**config.mk**
```make
export PLATFORM = ihp-sg13g2
export DESIGN_NAME = fifo_sync_param_flat
export DESIGN_NICKNAME = d
export VERILOG_FILES = /design/src/rtl/fifo_sync_param_if.sv /design/src/rtl/fifo_sync_param.sv /design/src/flat_wrapper.sv
export SDC_FILE = /design/constraint.sdc
export NUM_CORES = 1
export LEC_CHECK = 0
export BUFFER_PORTS_ARGS = -buffer_cell sg13g2_buf_4
export CORE_MARGIN = 17
export CORE_UTILIZATION = 50
export DETAILED_ROUTE_END_ITERATION = 16
export PLACE_DENSITY = 0.69
export RECOVER_POWER = 100
export SLEW_MARGIN = 20
export SYNTH_ARGS = -nofsm -noshare
export SYNTH_HDL_FRONTEND = slang
export SYNTH_SLANG_ARGS = --single-unit
```
**constraint.sdc**
```tcl
create_clock -name CLK -period 1.6 [get_ports CLK]
set_input_delay 0.48 -clock CLK [delete_from_list [all_inputs] [get_ports CLK]]
set_output_delay 0.48 -clock CLK [all_outputs]
set_load 0.03 [all_outputs]
```
**src/rtl/fifo_sync_param_if.sv**
```systemverilog
// Bus bundle for fifo_sync_param: write/read requests, read data, status flags.
// Macro FIFO_SYNC_ERR_FLAGS_EN adds the sticky OVF/UDF error outputs.
interface fifo_sync_param_if #(
    parameter int WIDTH = 8,
    parameter int DEPTH = 16
);
    localparam int CW = $clog2(DEPTH) + 1;

    logic             W_EN;
    logic [WIDTH-1:0] W_DI;
    logic             REN;
    logic [WIDTH-1:0] R_DO;
    logic             FULL;
    logic             EMPTY;
    logic             AFULL;
    logic             AEMPTY;
    logic [CW-1:0]    COUNT;
`ifdef FIFO_SYNC_ERR_FLAGS_EN
    logic             OVF;
    logic             UDF;

    modport master (
        output W_EN, W_DI, REN,
        input  R_DO, FULL, EMPTY, AFULL, AEMPTY, COUNT, OVF, UDF
    );
    modport slave (
        input  W_EN, W_DI, REN,
        output R_DO, FULL, EMPTY, AFULL, AEMPTY, COUNT, OVF, UDF
    );
`else
    modport master (
        output W_EN, W_DI, REN,
        input  R_DO, FULL, EMPTY, AFULL, AEMPTY, COUNT
    );
    modport slave (
        input  W_EN, W_DI, REN,
        output R_DO, FULL, EMPTY, AFULL, AEMPTY, COUNT
    );
`endif
endinterface

```
**src/rtl/fifo_sync_param.sv**
```systemverilog
// Single-clock parametrised FIFO with occupancy count, almost flags and optional FWFT read.
// Macro FIFO_SYNC_ERR_FLAGS_EN enables sticky overflow/underflow flags (OVF/UDF).
module fifo_sync_param #(
    parameter int WIDTH      = 8,
    parameter int DEPTH      = 16,
    parameter int AFULL_THR  = 12,
    parameter int AEMPTY_THR = 2,
    parameter int FWFT       = 0
) (
    input logic              CLK,
    input logic              RST,
    fifo_sync_param_if.slave bus
);
    localparam int AW = $clog2(DEPTH);
    localparam int CW = AW + 1;
    localparam logic [CW-1:0] CNT_FULL = CW'(DEPTH);
    localparam logic [CW-1:0] CNT_AF   = CW'(AFULL_THR);
    localparam logic [CW-1:0] CNT_AE   = CW'(AEMPTY_THR);

    // Handshake: a write is taken when W_EN=1 and FULL=0, a read when REN=1 and
    // EMPTY=0, each at the rising edge; any other request is dropped with no effect.
    logic [WIDTH-1:0] mem [DEPTH];
    logic [AW-1:0]    wptr;
    logic [AW-1:0]    rptr;
    logic [AW-1:0]    rptr_inc;
    logic [CW-1:0]    count;
    logic [CW-1:0]    count_next;
    logic             wr_acc;
    logic             rd_acc;
    logic             full_q;
    logic             empty_q;
    logic             afull_q;
    logic             aempty_q;
    logic [WIDTH-1:0] rdo_q;
    logic [WIDTH-1:0] rdo_next;

    assign wr_acc   = bus.W_EN & ~full_q;
    assign rd_acc   = bus.REN & ~empty_q;
    assign rptr_inc = rptr + AW'(1);

    always_comb begin
        count_next = count;
        if (wr_acc && !rd_acc) begin
            count_next = count + CW'(1);
        end else if (rd_acc && !wr_acc) begin
            count_next = count - CW'(1);
        end
    end

    // Storage is deliberately not reset so it maps onto RAM.
    always_ff @(posedge CLK) begin
        if (wr_acc) begin
            mem[wptr] <= bus.W_DI;
        end
    end

    generate
        if (FWFT != 0) begin : g_fwft
            // Output register always holds the head; load the word that becomes head.
            always_comb begin
                rdo_next = rdo_q;
                if (rd_acc) begin
                    if (count != CW'(1)) begin
                        rdo_next = mem[rptr_inc];
                    end else if (wr_acc) begin
                        rdo_next = bus.W_DI;
                    end
                end else if (empty_q && wr_acc) begin
                    rdo_next = bus.W_DI;
                end
            end
        end else begin : g_std
            always_comb begin
                rdo_next = rdo_q;
                if (rd_acc) begin
                    rdo_next = mem[rptr];
                end
            end
        end
    endgenerate

    always_ff @(posedge CLK or posedge RST) begin
        if (RST) begin
            wptr     <= '0;
            rptr     <= '0;
            count    <= '0;
            full_q   <= 1'b0;
            empty_q  <= 1'b1;
            afull_q  <= 1'b0;
            aempty_q <= 1'b1;
            rdo_q    <= '0;
        end else begin
            if (wr_acc) begin
                wptr <= wptr + AW'(1);
            end
            if (rd_acc) begin
                rptr <= rptr_inc;
            end
            count    <= count_next;
            full_q   <= (count_next == CNT_FULL);
            empty_q  <= (count_next == '0);
            afull_q  <= (count_next >= CNT_AF);
            aempty_q <= (count_next <= CNT_AE);
            rdo_q    <= rdo_next;
        end
    end

    assign bus.R_DO   = rdo_q;
    assign bus.FULL   = full_q;
    assign bus.EMPTY  = empty_q;
    assign bus.AFULL  = afull_q;
    assign bus.AEMPTY = aempty_q;
    assign bus.COUNT  = count;

`ifdef FIFO_SYNC_ERR_FLAGS_EN
    logic ovf_q;
    logic udf_q;

    always_ff @(posedge CLK or posedge RST) begin
        if (RST) begin
            ovf_q <= 1'b0;
            udf_q <= 1'b0;
        end else begin
            if (bus.W_EN && full_q) begin
                ovf_q <= 1'b1;
            end
            if (bus.REN && empty_q) begin
                udf_q <= 1'b1;
            end
        end
    end

    assign bus.OVF = ovf_q;
    assign bus.UDF = udf_q;
`endif
endmodule

```
**src/flat_wrapper.sv**
```systemverilog
// flat-port wrapper written by rule: the top's interface ports become plain ports
module fifo_sync_param_flat 
#(
    parameter int WIDTH      = 8,
    parameter int DEPTH      = 16,
    parameter int AFULL_THR  = 12,
    parameter int AEMPTY_THR = 2,
    parameter int FWFT       = 0
)
  (CLK, RST, bus_W_EN, bus_W_DI, bus_REN, bus_R_DO, bus_FULL, bus_EMPTY, bus_AFULL, bus_AEMPTY, bus_COUNT);
  fifo_sync_param_if #(.WIDTH(WIDTH), .DEPTH(DEPTH)) bus_i ();
  input logic CLK;
  input logic RST;
  input wire logic [$bits(bus_i.W_EN)-1:0] bus_W_EN;
  input wire logic [$bits(bus_i.W_DI)-1:0] bus_W_DI;
  input wire logic [$bits(bus_i.REN)-1:0] bus_REN;
  output wire logic [$bits(bus_i.R_DO)-1:0] bus_R_DO;
  output wire logic [$bits(bus_i.FULL)-1:0] bus_FULL;
  output wire logic [$bits(bus_i.EMPTY)-1:0] bus_EMPTY;
  output wire logic [$bits(bus_i.AFULL)-1:0] bus_AFULL;
  output wire logic [$bits(bus_i.AEMPTY)-1:0] bus_AEMPTY;
  output wire logic [$bits(bus_i.COUNT)-1:0] bus_COUNT;
  assign bus_i.W_EN = bus_W_EN;
  assign bus_i.W_DI = bus_W_DI;
  assign bus_i.REN = bus_REN;
  assign bus_R_DO = bus_i.R_DO;
  assign bus_FULL = bus_i.FULL;
  assign bus_EMPTY = bus_i.EMPTY;
  assign bus_AFULL = bus_i.AFULL;
  assign bus_AEMPTY = bus_i.AEMPTY;
  assign bus_COUNT = bus_i.COUNT;
  fifo_sync_param #(.WIDTH(WIDTH), .DEPTH(DEPTH), .AFULL_THR(AFULL_THR), .AEMPTY_THR(AEMPTY_THR), .FWFT(FWFT)) u_core (.CLK(CLK), .RST(RST), .bus(bus_i));
endmodule
```
==> impl_results.md, run 1 <==
* Sequential share of power at 0.499
* Die X at 196.1 um
* Starting Density at 0.5117
* Clk pwr share at 0.255
* Setup ws final at ~220 ps
* Crit Path Class: in -> reg
* Storage cell area at approximately 0.0075 mm2
* Total wire length at 22480 um
* Fill cells at about 1200
* Via count at approximately 4500
* Synthesized flop and latch total at ~150
* All-Layer GR Usage at 0.08095
* CP Cell Sequence: buf_4 -> nor2b_1 -> nand3_1 -> buf_1 -> nor2_1 -> buf_1 -> mux2_1
* Post-DP Area at ~0.015 mm2
* Final Max Slew Viols at 0
* Static leakage at between 700 and 800 nW
* Slowest-stage cell, CP: buf_1
* H-tree Lvls at 5
* Final setup vio count at 0
* Pre-CTS WS at 22.09 ps
* Max Root-Sink Buffers at 3
* Synth Area per Inst at between 20 and 25 um2
* Drt pass-1 iters at 4
* Design area at 0.01586 mm2
* Rel. slew slack at 0.8716
* Max-cap violations at 0
* Logic gate share of total power at 0.246
* # hold bufs at CTS at 0
* Min-Delay Path Class: in -> reg
* # resized after CTS at 0
* Yosys top cell area share at 0.5704
* Clock buffer count from CTS at just under 50
* Fraction of layout cells with a size suffix above 1 at 0.09330
* Largest net degree at the start of global routing at 17
* Fmax achieved at about 0.73 GHz
* RSZ-0062 raised after global routing: no
* I/O pins at 29
* CTS tree: done
* Congestion Overflow GR at 0
* Tapcell count at 0
* Clk slew on worst S/H paths at around 30 ps
* Layout Nets at between 700 and 800
* Design Power at 16.86 mW
* Max-fanout violation count at 1
* Via density at between 5 and 6
* Full die area at 0.03846 mm2
* Violated checks: max-fanout violations
* Final hold vios at 0
* Critical Path End Type: flip-flop
* Commonest non-fill, non-tap cell in the layout: dfrbpq_1
* Slowest cell delay on critical path at 280 ps
* Vias in the first global route at about 5000
* Min cycle time layout at 1376 ps
* Peak supply drop at 0.01017 V
* Sink Count at roughly 150
* Core area at around 0.026 mm2
* Power Dens Cells at 1063 mW/mm2
* HPWL Detailed at approximately 16000 um
* YS warnings at 1
* CP required at ~1900 ps
* P_sw at 3.792 mW
* Clk_skew at slightly above 5 ps
* Later-pin clock latency in the skew report at about 370 ps
* Post-route clock period utilization at 0.8601
* GPL Wtd Cong at ~0.46
* Crit path top cell by count: buf_1
* Initial antenna violation count at 0
* Status: finished with violations
* Most frequent cells in the layout: 153 x dfrbpq_1, 147 x mux2_1, 128 x tiehi
* Wirelength per Cell at about 30 um
* DRT iter0 DRCs at around 270
* Chip height at about 200 um
* Worst Tran Pin Value at 321.8 ps
* ANT cells at 0
* Int Pwr at 13.07 mW
* DRC violation count after routing at 0
* Setup Fix Bufs, Post-CTS at 0
* Dominant cell type by area after synthesis: dfrbpq_1
* Antenna viol nets, final at 0
* CP arrival at between 1500 and 2000 ps
* Row count at 42
* Sequential share of the synthesized area at 0.5704
* Switching Share at 0.2249
* First-pass GRT wire length at between 30000 and 40000 um
* Critical path peak fanout at 8
* Setup TNS at 0 ps
* Cell count after synthesis at between 500 and 600
* Cell variety after synth at 30
* Root buffer cell: buf_8
* Port bufs at 28
* Area of the multi-input gates at around 0.0050 mm2
* Synth Cell Area at around 0.013 mm2
* P&R area growth vs syn at 20.71%
* Top cells by area, synth: dfrbpq_1 57%, mux2_1 20%, mux4_1 6.4%, buf_4 1.8%, buf_1 1.3%
* Critical Path Start Type: primary input
final cells by class:
cell class	count	share of cell area
Clock buffer	49	0.09482
Clock inverter	7	0.002402
Inverter	8	0.002745
Multi-Input combinational cell	321	0.3141
Sequential cell	153	0.4725
Tie cell	128	0.05856
Timing Repair Buffer	95	0.05490
critical path: cells and delay by family:
kind                   cells  cell delay, ps
buffers and inverters      3             500
AND/OR/NAND/NOR            3             400
multiplexers               1             240
through the flow:
stage / hold slack (ps) / cells / utilization
CTS: 298.8 / 761 / 0.6289
floorplan: 298.5 / 669 / -
global placement: 307.7 / 705 / 0.5688
detailed placement: 309.2 / 705 / 0.5688
global route: 291.8 / 761 / 0.6177
finish: 314.0 / 761 / 0.6177
synth_stat cells:
library cell    n
a21oi_1         8
a22oi_1         9
and2_1          4
and4_1          4
buf_1          23
buf_2          18
buf_4          16
buf_8           2
dfrbpq_1      153
inv_1           8
mux2_1        147
mux4_1         22
nand2_1        11
nand2_2         1
nand2b_1       16
nand3_1         6
nand3b_1        2
nand4_1         3
nor2_1         20
nor2b_1        10
nor2b_2         1
nor3_1         11
nor4_1         10
nor4_2          1
o21ai_1        18
or2_1           4
or4_1           1
tiehi           1
xnor2_1        10
xor2_1          2
worst paths after layout:
kind	from	endpoint	slack [ps]	depth (start not counted)
setup / recovery	bus_W_EN	u_core.mem[7][3]$_DFFE_PP_	220	7
hold / removal	bus_W_DI[3]	u_core.mem[15][3]$_DFFE_PP_	310	2
setup reg to reg	u_core.rptr[1]$_DFFE_PP0P_	u_core.bus.R_DO[7]$_DFFE_PP0P_	240	7
hold reg to reg	u_core.mem[10][0]$_DFFE_PP_	u_core.mem[10][0]$_DFFE_PP_	310	1
max in group asynchronous	RST	u_core.bus.FULL$_DFF_PP0_	680	3
min in group asynchronous	RST	u_core.rptr[0]$_DFFE_PP0P_	630	2
logic make-up (layout without fill, tap and decap cells):
kind of cell,count (synthesis),count (layout),share of synthesized area
flops,153,153,0.5704
mux,169,169,0.2667
xor+xnor,12,12,0.01325
simple gates,105,105,0.07400
other cells,1,128,0.0005523
compound gates,35,35,0.02538
buf+inv,67,159,0.04970
power groups by stage:
stage               sequential (mW)  combinational [mW]  clock, mW
floorplan                      8.25                3.30          0
global placement               8.39                4.20          0
detailed placement             8.47                4.28          0
CTS                            8.44                4.32       4.33
global route                   8.56                4.50       4.52
finish                         8.42                4.14       4.30
registers in the layout (all words and copies together), names as in the netlist:
signal and count:
u_core.wptr 4, u_core.bus.EMPTY 1, u_core.rptr 4, u_core.bus.AEMPTY 1
u_core.bus.R_DO 8, u_core.bus.AFULL 1, u_core.bus.FULL 1, u_core.bus.COUNT 5
u_core.mem 128
per-layer routing:
| metal | part of all wire | routed length [um] | track usage | up-vias |
|---|---|---|---|---|
| Metal2 | 0.55 | 12330 | 0.2011 | 2069 |
| Metal5 | 0 | 0 | 0 | - |
| Metal4 | 0.0067 | 151 | 0 | 0 |
| Metal1 | - | - | - | 2374 |
| Metal3 | 0.44 | 9998 | 0.1304 | 32 |
Note: power is estimated with default switching activity, not from simulation.
==> run 2, diff against run 1 <==
==> constraint.sdc (replaced) <==
create_clock -name CLK -period 1.6 [get_ports CLK]
set_input_delay 0.08 -clock CLK [delete_from_list [all_inputs] [get_ports CLK]]
set_output_delay 0.08 -clock CLK [all_outputs]
set_load 0.03 [all_outputs]
==> run 2 against run 1 <==
Against the previous run: the flow still finishes with violations (max-fanout violations); via count is 3.2% higher; first-iteration DRC count is 2.6% lower; sequential share of layout area is 0.27 points lower; clock power hardly changed; final area is 0.58% higher; critical path depth is 1 lower; cell count is 0.66% higher; critical endpoint is now u_core.bus.R_DO[3]$_DFFE_PP0P_; highest routed layer unchanged.
==> impl_results.md, run 2 (synthesis gave the netlist of run 1 again) <==
* Rel. slew slack at 0.8696 (-0.002035)
* Starting Density at 0.5117 (unchanged)
* Final Max Slew Viols at 0 (unchanged)
* HPWL Detailed at 16280 um (+0.98%)
* Port bufs at 28 (unchanged)
* Setup ws final at 189.7 ps (-34.20 ps)
* Commonest non-fill, non-tap cell in the layout: dfrbpq_1
* Int Pwr at 13.07 mW (about the same)
* R2R Setup Slk at 190 ps (-50 ps)
* Peak supply drop at 0.007547 V (-26%)
* Largest Register: u_core.mem
* Area of the multi-input gates at 0.004982 mm2 (unchanged)
* Clock buffer count from CTS at 49 (unchanged)
* Clk_skew at 6.279 ps (+1.121 ps)
* I/O pins at 29 (unchanged)
* Via density at 6.030 (+2.5%)
* Fmax achieved at 0.7091 GHz (-2.4%)
* GPL Wtd Cong at 0.4520 (-0.83%)
* Setup Fix Bufs, Post-CTS at 0 (unchanged)
* P_sw at 3.788 mW (-0.10%)
* Worst R2R Path Depth at 6 (-1)
* DRC violation count after routing at 0 (unchanged)
* CP required at 1830 ps (-20 ps)
* Worst r2r src: u_core.rptr[1]$_DFFE_PP0P_
* Most frequent cells in the layout: 153 x dfrbpq_1, 147 x mux2_1, 128 x tiehi
* Total wire length at 22660 um (+0.79%)
* All-Layer GR Usage at 0.08208 (+0.001133)
* Antenna viol nets, final at 0 (unchanged)
* Final setup vio count at 0 (unchanged)
* DRT iter0 DRCs at 260 (-2.6%)
* Congestion Overflow GR at 0 (unchanged)
* CTS tree: done
* ANT cells at 0 (unchanged)
* Static leakage at 730.9 nW (+0.30%)
* Later-pin clock latency in the skew report at 370 ps (about the same)
* CP arrival at 1640 ps (+20 ps)
* Via count at 4619 (+3.2%)
* Critical Path End Type: flip-flop
* Min-Delay Path Class: in -> reg
* Max reg flops at 128 (unchanged)
* First-pass GRT wire length at 35760 um (+0.93%)
* Setup TNS at 0 ps (unchanged)
* Clk slew on worst S/H paths at 30 ps (about the same)
* Fill cells at 1208 (-2.0%)
* Die X at 196.1 um (unchanged)
* Sequential share of power at 0.497 (-0.002)
* Fraction of layout cells with a size suffix above 1 at 0.09399 (+0.0006965)
* Power Dens Cells at 1057 mW/mm2 (-0.58%)
* Critical path peak fanout at 8 (unchanged)
* Max-cap violations at 0 (unchanged)
* Full die area at 0.03846 mm2 (unchanged)
* CP startpoint: u_core.rptr[1]$_DFFE_PP0P_
* Sink Count at 153 (unchanged)
* Status: finished with violations
* Pre-CTS WS at 230.9 ps (+208.8 ps)
* Tapcell count at 0 (unchanged)
* RSZ-0062 raised after global routing: no
* H-tree Lvls at 5 (unchanged)
* Final hold vios at 0 (unchanged)
* # resized after CTS at 0 (unchanged)
* Max Root-Sink Buffers at 3 (unchanged)
* Chip height at 196.1 um (unchanged)
* Logic gate share of total power at 0.249 (+0.003)
* Storage cell area at 0.007495 mm2 (unchanged)
* Largest net degree at the start of global routing at 17 (unchanged)
* Critical Path End: u_core.bus.R_DO[3]$_DFFE_PP0P_
* Clk pwr share at 0.254 (about the same)
* Layout Nets at 773 (+0.65%)
* Violated checks: max-fanout violations
* Vias in the first global route at 5073 (+2.1%)
* Critical R2R Capture: u_core.bus.R_DO[3]$_DFFE_PP0P_
* Min cycle time layout at 1410 ps (+34.20 ps)
* Wirelength per Cell at 29.58 um (+0.13%)
* Root buffer cell: buf_8
* Switching Share at 0.2247 (about the same)
* Drt pass-1 iters at 5 (+1)
* Post-route clock period utilization at 0.8814 (+0.02138)
* Critical Path Start Type: flip-flop
* Initial antenna violation count at 0 (unchanged)
* Max-fanout violation count at 1 (unchanged)
* Worst Tran Pin Value at 326.9 ps (+5.104 ps)
* Core area at 0.02568 mm2 (unchanged)
* P&R area growth vs syn at 21.41%
* Row count at 42 (unchanged)
* # hold bufs at CTS at 8 (+8)
* Crit Path Class: reg -> reg
-- run 2: per-layer routing --
| metal | wire [um] | global-route usage |
|---|---|---|
| Metal5 | 0 | 0 |
| Metal4 | 687 | 0.002299 |
| Metal3 | 9981 | 0.1281 |
| Metal2 | 11990 | 0.2070 |
-- run 2: worst min-delay path by stage --
stage | startpoint | to | cells past startpoint
finish | bus_W_DI[1] | u_core.mem[7][1]$_DFFE_PP_ | 3
detailed placement | bus_W_DI[7] | u_core.mem[3][7]$_DFFE_PP_ | 2
global placement | bus_W_DI[7] | u_core.mem[3][7]$_DFFE_PP_ | 2
CTS | bus_REN | u_core.bus.R_DO[5]$_DFFE_PP0P_ | 5
floorplan | bus_W_EN | u_core.wptr[1]$_DFFE_PP0P_ | 3
global route | bus_W_DI[1] | u_core.mem[6][1]$_DFFE_PP_ | 3
-- run 2: layout make-up --
| class | instances | share of cell area |
|---|---|---|
| Multi-Input combinational cell | 321 | 0.3123 |
| Clock inverter | 7 | 0.002388 |
| Inverter | 8 | 0.002729 |
| Tie cell | 128 | 0.05822 |
| Sequential cell | 153 | 0.4698 |
| Clock buffer | 49 | 0.09427 |
| Timing Repair Buffer | 100 | 0.06038 |
-- run 2: power groups by stage --
| stage | clock network [mW] | logic [mW] | registers, mW |
|---|---|---|---|
| floorplan | 0 | 3.30 | 8.25 |
| global placement | 0 | 4.17 | 8.38 |
| detailed placement | 0 | 4.26 | 8.44 |
| CTS | 4.33 | 4.32 | 8.41 |
| global route | 4.52 | 4.53 | 8.53 |
| finish | 4.29 | 4.19 | 8.38 |
-- run 2: stage by stage --
step / utilization / instances / hold slack, ps / total power [mW] / cell area [um2]
5_1_grt: 0.6213 / 766 / 86.11 / 17.58 / 15960
4_1_cts: 0.6265 / 766 / 44.19 / 17.06 / 16090
6_report: 0.6213 / 766 / 94.35 / 16.86 / 15960
3_3_place_gp: 0.5613 / 702 / 280.4 / 12.54 / 14420
2_1_floorplan: - / 669 / 284.7 / 11.54 / 14060
3_5_place_dp: 0.5613 / 702 / 282.3 / 12.70 / 14420
-- run 2: critical path, stage by stage (launching register included) --
cell and delay, ps:
dfrbpq_1 340, buf_1 280, mux2_1 170, nor3_1 40, nor4_1 260, a22oi_1 120
o21ai_1 60
==> run 3, diff against run 2 <==
Settings changed: CORE_UTILIZATION 50 to 60, PLACE_DENSITY 0.69 to 0.81.
==> run 3 against run 2 <==
Against the previous run: critical endpoint is now u_core.mem[8][2]$_DFFE_PP_; combinational power barely moved; global-route usage rose by 1.4 points; the run still ends with max-fanout violations unresolved; total power rose by 0.15%; clock power barely moved.
==> impl_results.md, run 3 (synthesis gave the netlist of run 1 again) <==
* Status: finished with violations
* Violated checks: max-fanout violations
* Power Dens Cells at 1059 mW/mm2 (+0.25%)
* Pre-CTS WS at 162.6 ps (-68.30 ps)
* DRT iter0 DRCs at 286 (+10%)
* Setup Fix Bufs, Post-CTS at 0 (unchanged)
* First-pass GRT wire length at 36030 um (+0.74%)
* Chip height at 182.0 um (-7.2%)
* RSZ-0062 raised after global routing: no
* Tapcell count at 0 (unchanged)
* Row count at 38 (-9.5%)
* Final Max Slew Viols at 0 (unchanged)
* Final setup vio count at 0 (unchanged)
* ANT cells at 0 (unchanged)
* I/O pins at 29 (unchanged)
* Largest Register: u_core.mem
* Metal2 wire length at 12820 um (+6.9%)
* Max reg flops at 128 (unchanged)
* Congestion Overflow GR at 0 (unchanged)
* Max-fanout violation count at 1 (unchanged)
* Max Root-Sink Buffers at 3 (unchanged)
* Total wire length at 22790 um (+0.57%)
* Metal4 WL post-DR at 546 um (-21%)
* Static leakage at 460.3 nW (-37%)
* Port bufs at 28 (unchanged)
* Final std cells w/o fill at 768 (+0.26%)
* Min-Delay Path Class: in -> reg
* Layout Utilization at 0.7531 (+0.1318)
* Crit Path Class: reg -> reg
* Critical path peak fanout at 6 (-2)
* Root buffer cell: buf_8
* Critical Path Start Type: flip-flop
* Core area at 0.02117 mm2 (-18%)
* Metal3 Routed Length at 9419 um (-5.6%)
* Wirelength per Cell at 29.67 um (+0.31%)
* H-tree Lvls at 5 (unchanged)
* CP required at 1840 ps (about the same)
* Antenna viol nets, final at 0 (unchanged)
* Final hold vios at 0 (unchanged)
* Initial antenna violation count at 0 (unchanged)
* Post-route clock period utilization at 0.9062 (+0.02475)
* Full die area at 0.03312 mm2 (-14%)
* Starting Density at 0.6209 (+0.1091)
* Drt pass-1 iters at 4 (-1)
* CP arrival at 1690 ps (+50 ps)
* Layout Nets at 775 (+0.26%)
* Fill cells at 797 (-34%)
* Worst Tran Pin Value at 358.8 ps (+31.89 ps)
* Min cycle time layout at 1450 ps (+39.59 ps)
* Setup TNS at 0 ps (unchanged)
* Clock buffer count from CTS at 49 (unchanged)
* Commonest non-fill, non-tap cell in the layout: dfrbpq_1
* Die X at 182.0 um (-7.2%)
* Rel. slew slack at 0.8569 (-0.01272)
* # placed instances at 707 (+0.71%)
* Setup ws final at 150.1 ps (-39.59 ps)
* Clk_skew at 7.947 ps (+1.668 ps)
* All-Layer GR Usage at 0.09653 (+0.01445)
* Critical Path End Type: flip-flop
* GPL Wtd Cong at 0.4623 (+2.3%)
* Via count at 4683 (+1.4%)
* P&R area growth vs syn at 21.30% (about the same)
* Via density at 6.098 (+1.1%)
* Sink Count at 153 (unchanged)
* Most frequent cells in the layout: 153 x dfrbpq_1, 147 x mux2_1, 128 x tiehi
* DRC violation count after routing at 0 (unchanged)
* Later-pin clock latency in the skew report at 370 ps (about the same)
* Peak supply drop at 0.01896 V (+150%)
* Vias in the first global route at 4981 (-1.8%)
* HPWL Detailed at 16150 um (-0.82%)
* Clk slew on worst S/H paths at 30 ps (about the same)
* Top layer in use: Metal4
* Fraction of layout cells with a size suffix above 1 at 0.08854 (-0.005453)
* Largest net degree at the start of global routing at 17 (unchanged)
* Fmax achieved at 0.6897 GHz (-2.7%)
* Final hold slack at 90.97 ps (-3.381 ps)
* Max-cap violations at 0 (unchanged)
* CTS tree: done
## run 3: worst max-delay path, stage by stage, from the launching register on
cell and delay (ps):
dfrbpq_1 180, nand2b_1 160, nor3_1 250, nor2b_1 270, buf_1 260, mux2_1 210
## run 3: timing repair
| item | 4_1_cts | 5_1_grt |
|---|---|---|
| resized for setup | 0 | 0 |
| endpoints found under the hold margin | 16 | 0 |
| hold buffers | 5 | 0 |
## run 3: per-layer routing
| layer | GRT usage | vias to the layer above |
|---|---|---|
| Metal1 | - | 2395 |
| Metal2 | 0.2574 | 2181 |
| Metal3 | 0.1418 | 107 |
| Metal4 | 0.0008131 | 0 |
| Metal5 | 0 | - |
## run 3: layout make-up
class	instances	area [um2]	share of cell area
inverter	8	43.55	0.002732
clock inverter	7	38.10	0.002390
multi-input combinational	321	4979	0.3123
clock buffer	49	1504	0.09435
timing repair buffer	102	952.6	0.05975
tie	128	929.0	0.05827
sequential	153	7495	0.4702
## run 3: stage by stage
stage / area [um2] / total power, mW
final: 15940 / 16.89
after CTS: 16130 / 17.08
after detailed placement: 14510 / 12.72
after global routing: 15940 / 17.59
after floorplan: 14060 / 11.54
after global placement: 14500 / 12.51
## run 3: worst paths after layout
path | from | end | slack, ps | depth (start not counted)
max | u_core.bus.FULL$_DFF_PP0_ | u_core.mem[8][2]$_DFFE_PP_ | 150 | 5
max in group asynchronous | RST | u_core.bus.R_DO[0]$_DFFE_PP0P_ | 1050 | 3
min | bus_W_DI[7] | u_core.mem[14][7]$_DFFE_PP_ | 90 | 3
min reg2reg | u_core.bus.R_DO[7]$_DFFE_PP0P_ | u_core.bus.R_DO[7]$_DFFE_PP0P_ | 310 | 2
min in group asynchronous | RST | u_core.bus.COUNT[0]$_DFF_PP0_ | 250 | 2
max reg2reg | u_core.bus.FULL$_DFF_PP0_ | u_core.mem[8][2]$_DFFE_PP_ | 150 | 5
## run 3: where the power goes
part	internal [mW]	switching (mW)
combinational	2.42	1.76
clock	2.97	1.30
sequential	7.67	0.761
total	13.1	3.82
